`config.mk`:
```
export PLATFORM = ihp-sg13g2
export DESIGN_NAME = control_fsm
export DESIGN_NICKNAME = d
export VERILOG_FILES = /design/src/rtl/control_fsm.sv
export SDC_FILE = /design/constraint.sdc
export NUM_CORES = 1
export LEC_CHECK = 0
export ABC_AREA = 1
export BUFFER_PORTS_ARGS = -buffer_cell sg13g2_buf_2
export CAP_MARGIN = 5
export CORE_AREA = 18 18 81 84
export DETAILED_ROUTE_END_ITERATION = 8
export DIE_AREA = 0 0 99 102
export RECOVER_POWER = 100
export SETUP_SLACK_MARGIN = 0.05
export SYNTH_ARGS = -nofsm -noshare
export SYNTH_HDL_FRONTEND = slang
export SYNTH_SLANG_ARGS = --single-unit
```
`constraint.sdc`:
```
create_clock -name CLK -period 1.8 [get_ports CLK]
set_input_delay 0 -clock CLK [delete_from_list [all_inputs] [get_ports CLK]]
set_output_delay 0 -clock CLK [all_outputs]
set_load 0.02 [all_outputs]
```
`src/rtl/control_fsm.sv`:
```
// Multicycle MIPS-style main control unit: Moore FSM sequencing fetch,
// decode and per-class execute/writeback, with branch write-enable steering.
module control_fsm (
  input  logic       CLK,
  input  logic       RST,
  input  logic [5:0] Opcode,
  output logic       PC_EN,
  output logic       PCWrite_BEQ,
  output logic       PCWrite_BNE,
  output logic       PCWrite_BLEZ,
  output logic       PCWrite_BGTZ,
  output logic       PCWrite_BLTZ,
  output logic       IorD,
  output logic       MemWrite,
  output logic       IRWrite,
  output logic       RegDst,
  output logic       MemtoReg,
  output logic       RegWrite,
  output logic       ALUSrcA,
  output logic [1:0] ALUSrcB,
  output logic [1:0] ALUOp,
  output logic [1:0] PCSrc,
  output logic [3:0] STATE
);

  localparam int unsigned STATE_W = 4;

  localparam logic [5:0] OP_RTYPE = 6'b000000;
  localparam logic [5:0] OP_BLTZ  = 6'b000001;
  localparam logic [5:0] OP_J     = 6'b000010;
  localparam logic [5:0] OP_BEQ   = 6'b000100;
  localparam logic [5:0] OP_BNE   = 6'b000101;
  localparam logic [5:0] OP_BLEZ  = 6'b000110;
  localparam logic [5:0] OP_BGTZ  = 6'b000111;
  localparam logic [5:0] OP_ADDI  = 6'b001000;
  localparam logic [5:0] OP_LW    = 6'b100011;
  localparam logic [5:0] OP_SW    = 6'b101011;

  typedef enum logic [STATE_W-1:0] {
    S_FETCH   = 4'd0,
    S_DECODE  = 4'd1,
    S_MEMADR  = 4'd2,
    S_MEMRD   = 4'd3,
    S_MEMWB   = 4'd4,
    S_MEMWR   = 4'd5,
    S_RTYPEEX = 4'd6,
    S_RTYPEWB = 4'd7,
    S_BRANCH  = 4'd8,
    S_ADDIEX  = 4'd9,
    S_ADDIWB  = 4'd10,
    S_JUMP    = 4'd11
  } state_t;

  // Kept as a plain vector so unused codes 12-15 are representable and recover.
  logic [STATE_W-1:0] state_q;
  state_t             state_d;

  assign STATE = state_q;

  // State register; reset returns to FETCH immediately.
  always_ff @(posedge CLK or negedge RST) begin
    if (!RST) begin
      state_q <= STATE_W'(S_FETCH);
    end else begin
      state_q <= STATE_W'(state_d);
    end
  end

  // Next-state and Moore output decode; every strobe is held low while in reset.
  always_comb begin
    state_d      = S_FETCH;
    PC_EN        = 1'b0;
    PCWrite_BEQ  = 1'b0;
    PCWrite_BNE  = 1'b0;
    PCWrite_BLEZ = 1'b0;
    PCWrite_BGTZ = 1'b0;
    PCWrite_BLTZ = 1'b0;
    IorD         = 1'b0;
    MemWrite     = 1'b0;
    IRWrite      = 1'b0;
    RegDst       = 1'b0;
    MemtoReg     = 1'b0;
    RegWrite     = 1'b0;
    ALUSrcA      = 1'b0;
    ALUSrcB      = 2'b00;
    ALUOp        = 2'b00;
    PCSrc        = 2'b00;

    case (state_q)
      S_FETCH: begin
        state_d = S_DECODE;
        ALUSrcB = 2'b01;
        IRWrite = 1'b1;
        PC_EN   = 1'b1;
      end
      S_DECODE: begin
        ALUSrcB = 2'b11;
        case (Opcode)
          OP_LW, OP_SW:                              state_d = S_MEMADR;
          OP_RTYPE:                                  state_d = S_RTYPEEX;
          OP_BEQ, OP_BNE, OP_BLEZ, OP_BGTZ, OP_BLTZ: state_d = S_BRANCH;
          OP_ADDI:                                   state_d = S_ADDIEX;
          OP_J:                                      state_d = S_JUMP;
          default:                                   state_d = S_FETCH;
        endcase
      end
      S_MEMADR: begin
        ALUSrcA = 1'b1;
        ALUSrcB = 2'b10;
        if (Opcode == OP_LW) begin
          state_d = S_MEMRD;
        end else if (Opcode == OP_SW) begin
          state_d = S_MEMWR;
        end
      end
      S_MEMRD: begin
        state_d = S_MEMWB;
        IorD    = 1'b1;
      end
      S_MEMWB: begin
        MemtoReg = 1'b1;
        RegWrite = 1'b1;
      end
      S_MEMWR: begin
        IorD     = 1'b1;
        MemWrite = 1'b1;
      end
      S_RTYPEEX: begin
        state_d = S_RTYPEWB;
        ALUSrcA = 1'b1;
        ALUOp   = 2'b10;
      end
      S_RTYPEWB: begin
        RegDst   = 1'b1;
        RegWrite = 1'b1;
      end
      S_BRANCH: begin
        ALUSrcA = 1'b1;
        ALUOp   = 2'b01;
        PCSrc   = 2'b01;
        case (Opcode)
          OP_BEQ:  PCWrite_BEQ  = 1'b1;
          OP_BNE:  PCWrite_BNE  = 1'b1;
          OP_BLEZ: PCWrite_BLEZ = 1'b1;
          OP_BGTZ: PCWrite_BGTZ = 1'b1;
          OP_BLTZ: PCWrite_BLTZ = 1'b1;
          default: ;
        endcase
      end
      S_ADDIEX: begin
        state_d = S_ADDIWB;
        ALUSrcA = 1'b1;
        ALUSrcB = 2'b10;
      end
      S_ADDIWB: begin
        RegWrite = 1'b1;
      end
      S_JUMP: begin
        PCSrc = 2'b10;
        PC_EN = 1'b1;
      end
      default: ;
    endcase

    // Reset suppresses every strobe; the register itself is already at FETCH.
    if (!RST) begin
      PC_EN        = 1'b0;
      PCWrite_BEQ  = 1'b0;
      PCWrite_BNE  = 1'b0;
      PCWrite_BLEZ = 1'b0;
      PCWrite_BGTZ = 1'b0;
      PCWrite_BLTZ = 1'b0;
      IorD         = 1'b0;
      MemWrite     = 1'b0;
      IRWrite      = 1'b0;
      RegDst       = 1'b0;
      MemtoReg     = 1'b0;
      RegWrite     = 1'b0;
      ALUSrcA      = 1'b0;
      ALUSrcB      = 2'b00;
      ALUOp        = 2'b00;
      PCSrc        = 2'b00;
    end
  end

endmodule
```
* Word level (Yosys, flattened, before mapping) *
Cells that the tools add are included.

cells by class
  equal/unequal tests = 20
  multiplexer cells = 41
  reductions and logical operators = 9

operators by type and width
  kind                                            count
  2-to-1 mux 1 bit                                31
  == test 6 x 3 -> 1 bit (second input constant)  4
  case mux 4 bit (6 select lines)                 1
  case mux 4 bit (5 select lines)                 1
  == test 4 x 3 -> 1 bit (second input constant)  4
  == test 4 bit (second input constant)           4
  == test 6 bit (second input constant)           2
  == test 4 x 2 -> 1 bit (second input constant)  2
  case mux 2 bit (2 select lines)                 2
  OR reduction 2 bit                              4
  == test 6 x 1 -> 1 bit (second input constant)  1
  == test 6 x 2 -> 1 bit (second input constant)  1
  == test 6 x 4 -> 1 bit (second input constant)  1
  zero test 6 bit                                 1
  2-to-1 mux 2 bit                                3
  2-to-1 mux 3 bit                                2
  case mux 2 bit (3 select lines)                 1
  OR reduction 5 bit                              1
  == test 4 x 1 -> 1 bit (second input constant)  1
  zero test 4 bit                                 1
  OR reduction 4 bit                              1
  OR reduction 3 bit                              1

word-level totals
  register bits after elaboration = 4
  input bits = 8
  output and inout bits = 23
  word-level logic and storage cells = 71

* Logic depth before layout (Yosys ltp) *
Gate-level depths: netlist of the first run.

  depth in word-level cells = 4
  mapped depth = 8
  mapped depth without buffers = 8

* Least setup slack after synthesis of the first run *
No wires, ideal clock.

  kind = register to output
  from = register state_q[3], in the netlist STATE[3]
  to = output port PCWrite_BEQ
  arrival = 0.983 ns
  required time = 1.800 ns
  slack = 0.817 ns
  cell stages (with the launch flop) = 5
  buffers on the path = 0
  cell sequence = dfrbpq_1 > nand3_1 > nor3_2 > nand3_1 > nor2_1

between the ends
  cells in the longest elaborated chain, start to end = 3

RTL lines
  what                      RTL line  RTL
  start: declaration        55        logic [STATE_W-1:0] state_q;
  start signal: assignment  63        state_q <= STATE_W'(S_FETCH);
  start signal: assignment  65        state_q <= STATE_W'(state_d);
  == test 4 bit             89        case (state_q)
  2-to-1 mux 1 bit          89
  2-to-1 mux 1 bit          166       if (!RST) begin
  end: declaration          8         output logic PCWrite_BEQ,

Every way passes these cells.

* Worst setup path after layout of the first run *
Same ends and word-level chain as after synthesis.

==> results of run 1 <==
==> through the flow <==
stage          total power [mW]  utilization  cell area, um2  setup WS, ns  hold slack [ns]
2_1_floorplan             0.301            -             884         0.817           0.0963
3_3_place_gp              0.388        0.288            1160         0.830            0.215
3_5_place_dp              0.389        0.288            1160         0.818            0.224
6_report                  0.427        0.283            1130         0.531           0.0763
5_1_grt                   0.458        0.283            1130         0.361           0.0977
4_1_cts                   0.446        0.295            1180         0.669           0.0768
==> critical path, delay by kind of cell (launching register included) <==
kind,cells,cell delay (ns)
buffers and inverters,1,0.14
DFF,1,0.24
and+or+nand+nor,4,0.76
==> cells by family (layout without fill, tap and decap cells) <==
kind of cell,Yosys count,count (layout),synth area share
AO/OA/AOI/OAI,5,5,0.0575
AND/OR/NAND/NOR,64,64,0.595
buffers and inverters,19,52,0.125
flip-flops,4,4,0.222
==> cells in the mapped netlist <==
master	number	area share
nor2_1	20	0.16
inv_1	17	0.10
nand2_1	16	0.13
nand3_1	12	0.12
nand2b_1	6	0.062
dfrbpq_1	4	0.22
nor3_1	4	0.041
and2_1	3	0.031
a21oi_1	2	0.021
o21ai_1	2	0.021
a221oi_1	1	0.016
buf_1	1	0.0082
inv_4	1	0.012
nand3b_1	1	0.014
nor2b_1	1	0.010
nor3_2	1	0.018
==> cell usage in the layout, fill, tap and decap left out, types with 2 or more instances in the layout <==
cell	synthesis	layout
buf_1	1	24
nor2_1	20	20
inv_1	17	17
nand2_1	16	16
nand3_1	12	12
buf_2	0	10
nand2b_1	6	6
nor3_1	4	5
dfrbpq_1	4	4
and2_1	3	3
o21ai_1	2	2
a21oi_1	2	2
==> path summary, 6_finish.rpt <==
check | start | to | slack [ns] | cells after the start
max in group asynchronous | RST | STATE[3] | 1.63 | 1
min reg2reg | STATE[2] | STATE[3] | 0.41 | 3
min in group asynchronous | RST | STATE[2] | 0.14 | 1
min | Opcode[3] | STATE[2] | 0.08 | 3
max | STATE[3] | PCWrite_BEQ | 0.53 | 5
max reg2reg | STATE[1] | STATE[2] | 0.81 | 8
==> area by class of cell <==
type,instances,area [um2]
Sequential cell,4,196
Multi-Input combinational cell,69,570
Clock buffer,3,27.2
Fill cell,310,2880
Inverter,18,103
Timing Repair Buffer,31,238
==> report_power, final <==
| part | internal, mW | switching (mW) |
|---|---|---|
| logic | 0.0650 | 0.134 |
| registers | 0.153 | 0.0193 |
| clock network | 0.0325 | 0.0229 |
==> layer usage <==
layer / up-vias / track usage / routed length, um
Metal5: - / 0 / 7
Metal4: 2 / 0 / 59
Metal3: 17 / 0.0609 / 1180
Metal2: 288 / 0.0959 / 1330
Metal1: 354 / - / -
==> impl_metrics.env, run 1 <==
export IMPL_cap_violations=0
export IMPL_grt_overflow=0
export IMPL_routed_wirelength_mm=2.57
export IMPL_clock_skew_ns=0.00613
export IMPL_cts_resized=0
export IMPL_drt_iter0_markers=27
export IMPL_cp_arrival_ns=1.27
export IMPL_grtUsageTotal=0.0384
export IMPL_drc=0
export IMPL_synth_distinct_cells=16
export IMPL_syn_nets=100
export IMPL_taps=0
export IMPL_ant_nets=0
export IMPL_htreeDepth=1
export IMPL_rsz0062_at_grt="false"
export IMPL_clkTransAtPathRegs_ns=0.04
export IMPL_fp_dieH_um=102
export IMPL_hp_class="in -> reg"
export IMPL_ios=31
export IMPL_hold_violations=0
export IMPL_yosys_register_bits=4
export IMPL_port_buffers=30
export IMPL_worstSetupPathType="reg -> out"
export IMPL_vdd_drop_max_mv=1.13
export IMPL_syn_area_um2=884
export IMPL_syn2layout_area_growth_pct=28.3
export IMPL_fp_coreArea_um2=4010
export IMPL_antenna_found_initial=0
export IMPL_crit_top_cell="nand3_1"
export IMPL_firstDrtPassIters=4
export IMPL_max_stage_delay_ns=0.30
export IMPL_worstPathMaxFanout=7
export IMPL_synthCells=92
export IMPL_wl_per_cell_um=20.6
export IMPL_worst_pin_slew_ns=0.319
export IMPL_grt_pass1_vias=697
export IMPL_status="complete, no violations"
export IMPL_dieArea_um2=10100
export IMPL_largest_reg_flops=4
export IMPL_finalNonFillerCells=125
export IMPL_power_leakage_nw=178
export IMPL_cts_tree="done"
export IMPL_drive_above_1_share=0.0880
export IMPL_root_buffer="buf_2"
export IMPL_grt_pass1_wl_mm=4.31
export IMPL_worst_setup_path_end_kind="output port"
export IMPL_num_vias=661
export IMPL_start_kind="register"
export IMPL_place_inst=122
export IMPL_maxSlewViolCount=0
export IMPL_powerDensity_nw_per_um2=376
export IMPL_dp_hpwl_mm=2.27
export IMPL_final_nets=135
export IMPL_grt_max_degree=8
export IMPL_synth_seq_area_share=0.222
export IMPL_setup_violations_final=0
export IMPL_globalplace_congestion=0.537
export IMPL_cts_setup_buffers=0
export IMPL_synth_yosys_warnings=1
export IMPL_finalSetupTns_ns=0
export IMPL_slew_headroom=0.873
export IMPL_post_route_min_period_ns=1.27
export IMPL_path_cells="nand3_1, nor3_1, nand3_1, nor2_1, buf_1"
export IMPL_die_w_um=99
export IMPL_clock_fmax_mhz=788
export IMPL_fin_crit_sh=0.705
export IMPL_critPathSlowestCell="nor3_1"
export IMPL_worstPathRequired_ns=1.80
export IMPL_insertion_delay_ns=0.14
export IMPL_antennaDiodeCount=0
export IMPL_row_count=17
export IMPL_start_util=0.220
export IMPL_clk_path_buf_depth=2
export IMPL_drv_fanout=0
export IMPL_cts_buffers=3
export IMPL_cts_num_sinks=4
export IMPL_synth_area_per_cell_um2=9.60
export IMPL_vias_per_cell=5.29
export IMPL_holdBufCountCts=0
(Power assumes the default switching activity.)
==> inputs of run 2 (changes only) <==
Clock period 1.8 ns to 1.2 ns, I/O delays scaled along.
==> run 2 against run 1 <==
Net effect: final area is 3.2% higher; clock skew down 0.0054 ns; sequential share of layout area decreased by 0.23 points; critical path type unchanged; critical endpoint is now PCWrite_BNE; largest cell class unchanged; highest routed layer unchanged.
==> impl_metrics.env, run 2 (synthesis gave the netlist of run 1 again) <==
export IMPL_grt_pass1_wl_mm=4.30
export IMPL_worstPathRequired_ns=1.20
export IMPL_slew_headroom=0.923
export IMPL_htreeDepth=1
export IMPL_cts_tree="done"
export IMPL_syn2layout_area_growth_pct=32.4
export IMPL_drive_above_1_share=0.125
export IMPL_start_util=0.220
export IMPL_final_common_cell="buf_1"
export IMPL_row_count=17
export IMPL_cap_violations=0
export IMPL_power_leakage_nw=174
export IMPL_fp_dieH_um=102
export IMPL_globalplace_congestion=0.537
export IMPL_swShare=0.412
export IMPL_grt_max_degree=8
export IMPL_reg2reg_depth=7
export IMPL_fin_crit_sh=0.874
export IMPL_worstSetupPathType="reg -> out"
export IMPL_drc=0
export IMPL_fin_ws_ns=0.152
export IMPL_start_kind="register"
export IMPL_final_nets=138
export IMPL_hold_violations=0
export IMPL_ios=31
export IMPL_worst_pin_slew_ns=0.194
export IMPL_final_cell_mix="buf_1, nor2_1, inv_1"
export IMPL_port_buffers=30
export IMPL_setup_violations_final=0
export IMPL_drt_iter0_markers=36
export IMPL_hp_start="Opcode[3]"
export IMPL_fp_coreArea_um2=4010
export IMPL_p_comb_frac=0.490
export IMPL_cts_buffers=3
export IMPL_root_buffer="buf_2"
export IMPL_maxSlewViolCount=0
export IMPL_die_w_um=99
export IMPL_firstDrtPassIters=4
export IMPL_p_sw_mw=0.270
export IMPL_cts_num_sinks=4
export IMPL_hp_class="in -> reg"
export IMPL_taps=0
export IMPL_dp_hpwl_mm=2.34
export IMPL_seqPwrFrac=0.387
export IMPL_vias_per_cell=5.22
export IMPL_status="complete, no violations"
export IMPL_cp_arrival_ns=1.05
export IMPL_powerDensity_nw_per_um2=559
export IMPL_worstPathMaxFanout=4
export IMPL_drv_fanout=0
export IMPL_grtUsageTotal=0.0387
export IMPL_crit_start="STATE[2]"
export IMPL_grt_pass1_vias=681
export IMPL_insertion_delay_ns=0.13
export IMPL_rsz0062_at_grt="false"
export IMPL_clkTransAtPathRegs_ns=0.03
export IMPL_grt_overflow=0
export IMPL_finish_utilization=0.292
export IMPL_dp_slack_ns=0.232
export IMPL_routed_wirelength_mm=2.67
export IMPL_clock_skew_ns=0.000762
export IMPL_holdBufCountCts=0
export IMPL_post_route_min_period_ns=1.05
export IMPL_finalSetupTns_ns=0
export IMPL_ant_nets=0
export IMPL_worst_setup_path_end_kind="output port"
export IMPL_vdd_drop_max_mv=4.57
export IMPL_holdPathStages=3
export IMPL_intPower_mw=0.385
export IMPL_num_vias=668
export IMPL_antenna_found_initial=0
export IMPL_clock_fmax_mhz=954
export IMPL_r2r_start="STATE[2]"
export IMPL_antennaDiodeCount=0
export IMPL_largest_reg_flops=4
export IMPL_wl_per_cell_um=20.9
export IMPL_clk_path_buf_depth=2
export IMPL_clkPwrFrac=0.124
export IMPL_dieArea_um2=10100
[run 2: cell count changes in the layout (fill, tap and decap cells not counted)]
cell,delta
dfrbpq_1,-2
buf_2,+2
buf_1,+1
nor3_2,+1
dfrbpq_2,+2
nor3_1,-1
[run 2: layout make-up]
cell class                 instances  area, um2
clock buffer                       3       27.2
fill                             320       2840
timing repair buffer              34        263
multi-input combinational         69        577
sequential                         4        200
inverter                          18        103
[run 2: power by group through the flow]
stage | Combinational [mW] | Sequential (mW) | Clock [mW]
2_1_floorplan | 0.175 | 0.277 | 0
3_3_place_gp | 0.335 | 0.252 | 0
3_5_place_dp | 0.341 | 0.253 | 0
4_1_cts | 0.343 | 0.251 | 0.0844
5_1_grt | 0.363 | 0.255 | 0.0872
6_report | 0.321 | 0.253 | 0.0809
[run 2: worst max-delay path, cell delays in order (launching register included)]
cell      delay (ns)
dfrbpq_2        0.21
inv_4           0.04
nand3_1         0.14
nor3_2          0.15
nand3_1         0.16
nor2_1          0.08
buf_1           0.13
[run 2: metal layers]
metal,wire [um],up-vias,share of wire,global-route usage
Metal2,1430,289,0.53,0.105
Metal4,79,2,0.030,0
Metal5,7,-,0.0026,0
Metal3,1160,16,0.43,0.0550
Metal1,-,361,-,-
[run 2: final timing paths]
kind | end | slack [ns]
setup / recovery | PCWrite_BNE | 0.15
hold / removal | STATE[2] | 0.08
setup reg to reg | STATE[2] | 0.33
hold reg to reg | STATE[3] | 0.40
max in group asynchronous | STATE[0] | 1.05
min in group asynchronous | STATE[2] | 0.13
[run 2: through the flow]
stage / hold slack [ns] / power, mW / cells / cell area [um2]
after CTS: 0.0709 / 0.679 / 126 / 1190
after global placement: 0.223 / 0.587 / 123 / 1160
final: 0.0831 / 0.655 / 128 / 1170
after detailed placement: 0.214 / 0.594 / 123 / 1160
after floorplan: 0.0963 / 0.452 / 92 / 884
after global routing: 0.108 / 0.706 / 128 / 1170
[run 2: timing repair]
action                     CTS  global route
setup buffers                0             2
gates resized for setup      0             2
setup endpoints to repair    0             3
hold endpoints to repair     0             0
==> inputs of run 3 (changes only) <==
Settings changed: ABC_AREA 1 to default.
==> run 3 against run 2 <==
Net effect: via count increased by 4.6%; clock power grew 0.5%; critical path depth is 1 lower; total power increased by 13%; synthesized cell count decreased by 7.6%; highest routed layer is now Metal4.
==> impl_metrics.env, run 3 <==
export IMPL_grt_pass1_vias=679
export IMPL_worstPathRequired_ns=1.20
export IMPL_globalplace_congestion=0.550
export IMPL_yosys_register_bits=4
export IMPL_final_nets=133
export IMPL_status="complete, no violations"
export IMPL_wl_metal4_um=38
export IMPL_synth_seq_area_share=0.190
export IMPL_synthCells=85
export IMPL_slew_headroom=0.913
export IMPL_vias_per_cell=5.68
export IMPL_synthMuxAreaShare=0.0193
export IMPL_worstPathMaxFanout=6
export IMPL_cp_arrival_ns=1.08
export IMPL_num_vias=699
export IMPL_htreeDepth=1
export IMPL_die_w_um=99
export IMPL_cts_tree="done"
export IMPL_num_fill_cells=304
export IMPL_swShare=0.407
export IMPL_largest_reg_flops=4
export IMPL_seqPwrFrac=0.350
export IMPL_yosys_area_share_simple=0.524
export IMPL_clock_skew_ns=0.00118
export IMPL_reg2reg_depth=4
export IMPL_yosysMostFrequentCell="nor2_1"
export IMPL_drt_iter0_markers=66
export IMPL_antenna_found_initial=0
export IMPL_clkTransAtPathRegs_ns=0.03
export IMPL_worst_setup_path_end_kind="output port"
export IMPL_intPower_mw=0.439
export IMPL_clk_path_buf_depth=2
export IMPL_port_buffers=30
export IMPL_final_cell_mix="buf_1, nor2_1, buf_2"
export IMPL_syn_nets=93
export IMPL_fp_dieH_um=102
export IMPL_rsz0062_at_grt="true"
export IMPL_power_leakage_nw=170
export IMPL_insertion_delay_ns=0.14
export IMPL_row_count=17
export IMPL_synth_top_cell_area_share=0.190
export IMPL_worst_pin_slew_ns=0.219
export IMPL_worstHoldEndpoint="STATE[3]"
export IMPL_clock_fmax_mhz=927
export IMPL_firstDrtPassIters=4
export IMPL_multi_input_area_um2=702
export IMPL_synth_compound_area_frac=0.134
export IMPL_taps=0
export IMPL_hp_class="in -> reg"
export IMPL_powerDensity_nw_per_um2=587
export IMPL_seq_area_um2=198
export IMPL_root_buffer="buf_2"
export IMPL_hold_violations=0
export IMPL_grt_pass1_wl_mm=4.35
export IMPL_finish_utilization=0.314
export IMPL_synth_ff_type="dfrbpq_1"
export IMPL_grt_max_degree=9
export IMPL_syn2layout_area_growth_pct=22.1
export IMPL_fp_coreArea_um2=4010
export IMPL_grtUsageTotal=0.0386
export IMPL_dp_hpwl_mm=2.24
export IMPL_cts_num_sinks=4
export IMPL_drive_above_1_share=0.154
export IMPL_drv_fanout=0
export IMPL_start_kind="register"
export IMPL_synth_comb_area_leader="simple AND/OR/NAND/NOR gates"
export IMPL_hp_start="Opcode[4]"
export IMPL_syn_area_um2=1030
export IMPL_vdd_drop_max_mv=2.84
export IMPL_synth_distinct_cells=28
export IMPL_synth_yosys_warnings=1
export IMPL_ant_nets=0
export IMPL_post_route_min_period_ns=1.08
export IMPL_cap_violations=0
export IMPL_wl_metal2_mm=1.53
export IMPL_maxSlewViolCount=0
export IMPL_synth_area_per_cell_um2=12.1
export IMPL_dieArea_um2=10100
export IMPL_synth_xor_area_frac=0.0141
export IMPL_yosys_top_cells_area="dfrbpq_1, nor2_1, nand2b_1, o21ai_1, nor3_1"
export IMPL_p_comb_frac=0.540
export IMPL_ys_top_cells_by_count="nor2_1, nand2b_1, o21ai_1, nor3_1, or2_1"
export IMPL_drc=0
export IMPL_antennaDiodeCount=0
export IMPL_worstSetupPathType="reg -> out"
export IMPL_final_common_cell="buf_1"
export IMPL_p_sw_mw=0.301
export IMPL_clkPwrFrac=0.110
export IMPL_r2r_start="STATE[1]"
export IMPL_start_util=0.257
export IMPL_wl_per_cell_um=22.1
export IMPL_routed_wirelength_mm=2.71
export IMPL_holdPathStages=3
export IMPL_finalSetupTns_ns=0
export IMPL_synth_top_area_cell="dfrbpq_1"
export IMPL_r2r_end="STATE[1]"
export IMPL_fin_crit_sh=0.899
export IMPL_grt_overflow=0
export IMPL_r2r_slack_ns=0.23
export IMPL_ios=31
export IMPL_metal3_length_mm=1.15
export IMPL_cts_buffers=3
export IMPL_setup_violations_final=0
[run 3: critical path: stages, from the launching register on]
cell and delay (ns):
dfrbpq_1 0.23, inv_1 0.14, nor4_2 0.22, nand2_1 0.11
nor3_1 0.09, buf_1 0.15
[run 3: cells by family (layout without fill, tap and decap cells)]
kind of cell | count (synthesis) | count (layout)
and+or+nand+nor | 57 | 57
AOI/OAI and AO/OA | 14 | 14
buffers and inverters | 8 | 46
DFF | 4 | 4
xor gates and xnor gates | 1 | 1
muxes | 1 | 1
[run 3: area by class of cell]
cell class	count	area share
multi-input cells	73	0.557
inverters	3	0.0129
repair buffers	40	0.252
flip-flops and latches	4	0.157
clock buffers	3	0.0216
[run 3: layer usage]
layer / part of all wire / vias to the layer above / track usage
Metal1: - / 372 / -
Metal2: 0.56 / 318 / 0.105
Metal3: 0.42 / 9 / 0.0543
Metal4: 0.014 / 0 / 0
Metal5: 0 / - / 0
[run 3: stage by stage]
stage                     area [um2]  setup WS [ns]  cells  hold WS [ns]  total power, mW
final                           1260          0.122    123         0.125            0.741
after global routing            1260         0.0210    123         0.135            0.801
after CTS                       1280         0.0952    120         0.128            0.742
after detailed placement        1250          0.250    117         0.232            0.659
after global placement          1250          0.265    117         0.229            0.659
after floorplan                 1030          0.260     85        0.0955            0.546
[run 3: power by group through the flow]
stage | logic [mW] | registers, mW | clock network (mW)
finish | 0.400 | 0.259 | 0.0813
CTS | 0.398 | 0.260 | 0.0826
floorplan | 0.269 | 0.277 | 0
global placement | 0.397 | 0.263 | 0
detailed placement | 0.397 | 0.262 | 0
global route | 0.443 | 0.264 | 0.0944
[run 3: worst max-delay path by stage]
stage,depth (start not counted),to,start
final,5,PCWrite_BNE,STATE[3]
after detailed placement,6,RegWrite,STATE[2]
after global routing,5,PCWrite_BEQ,STATE[3]
after CTS,6,RegWrite,STATE[2]
after floorplan,4,PC_EN,STATE[1]
after global placement,6,RegWrite,STATE[2]
[run 3: timing repair]
action                                  4_1_cts  5_1_grt
endpoints found under the setup margin        0        6
setup buffers                                 0        3
gates resized for setup                       0        4
hold buffers                                  0        0
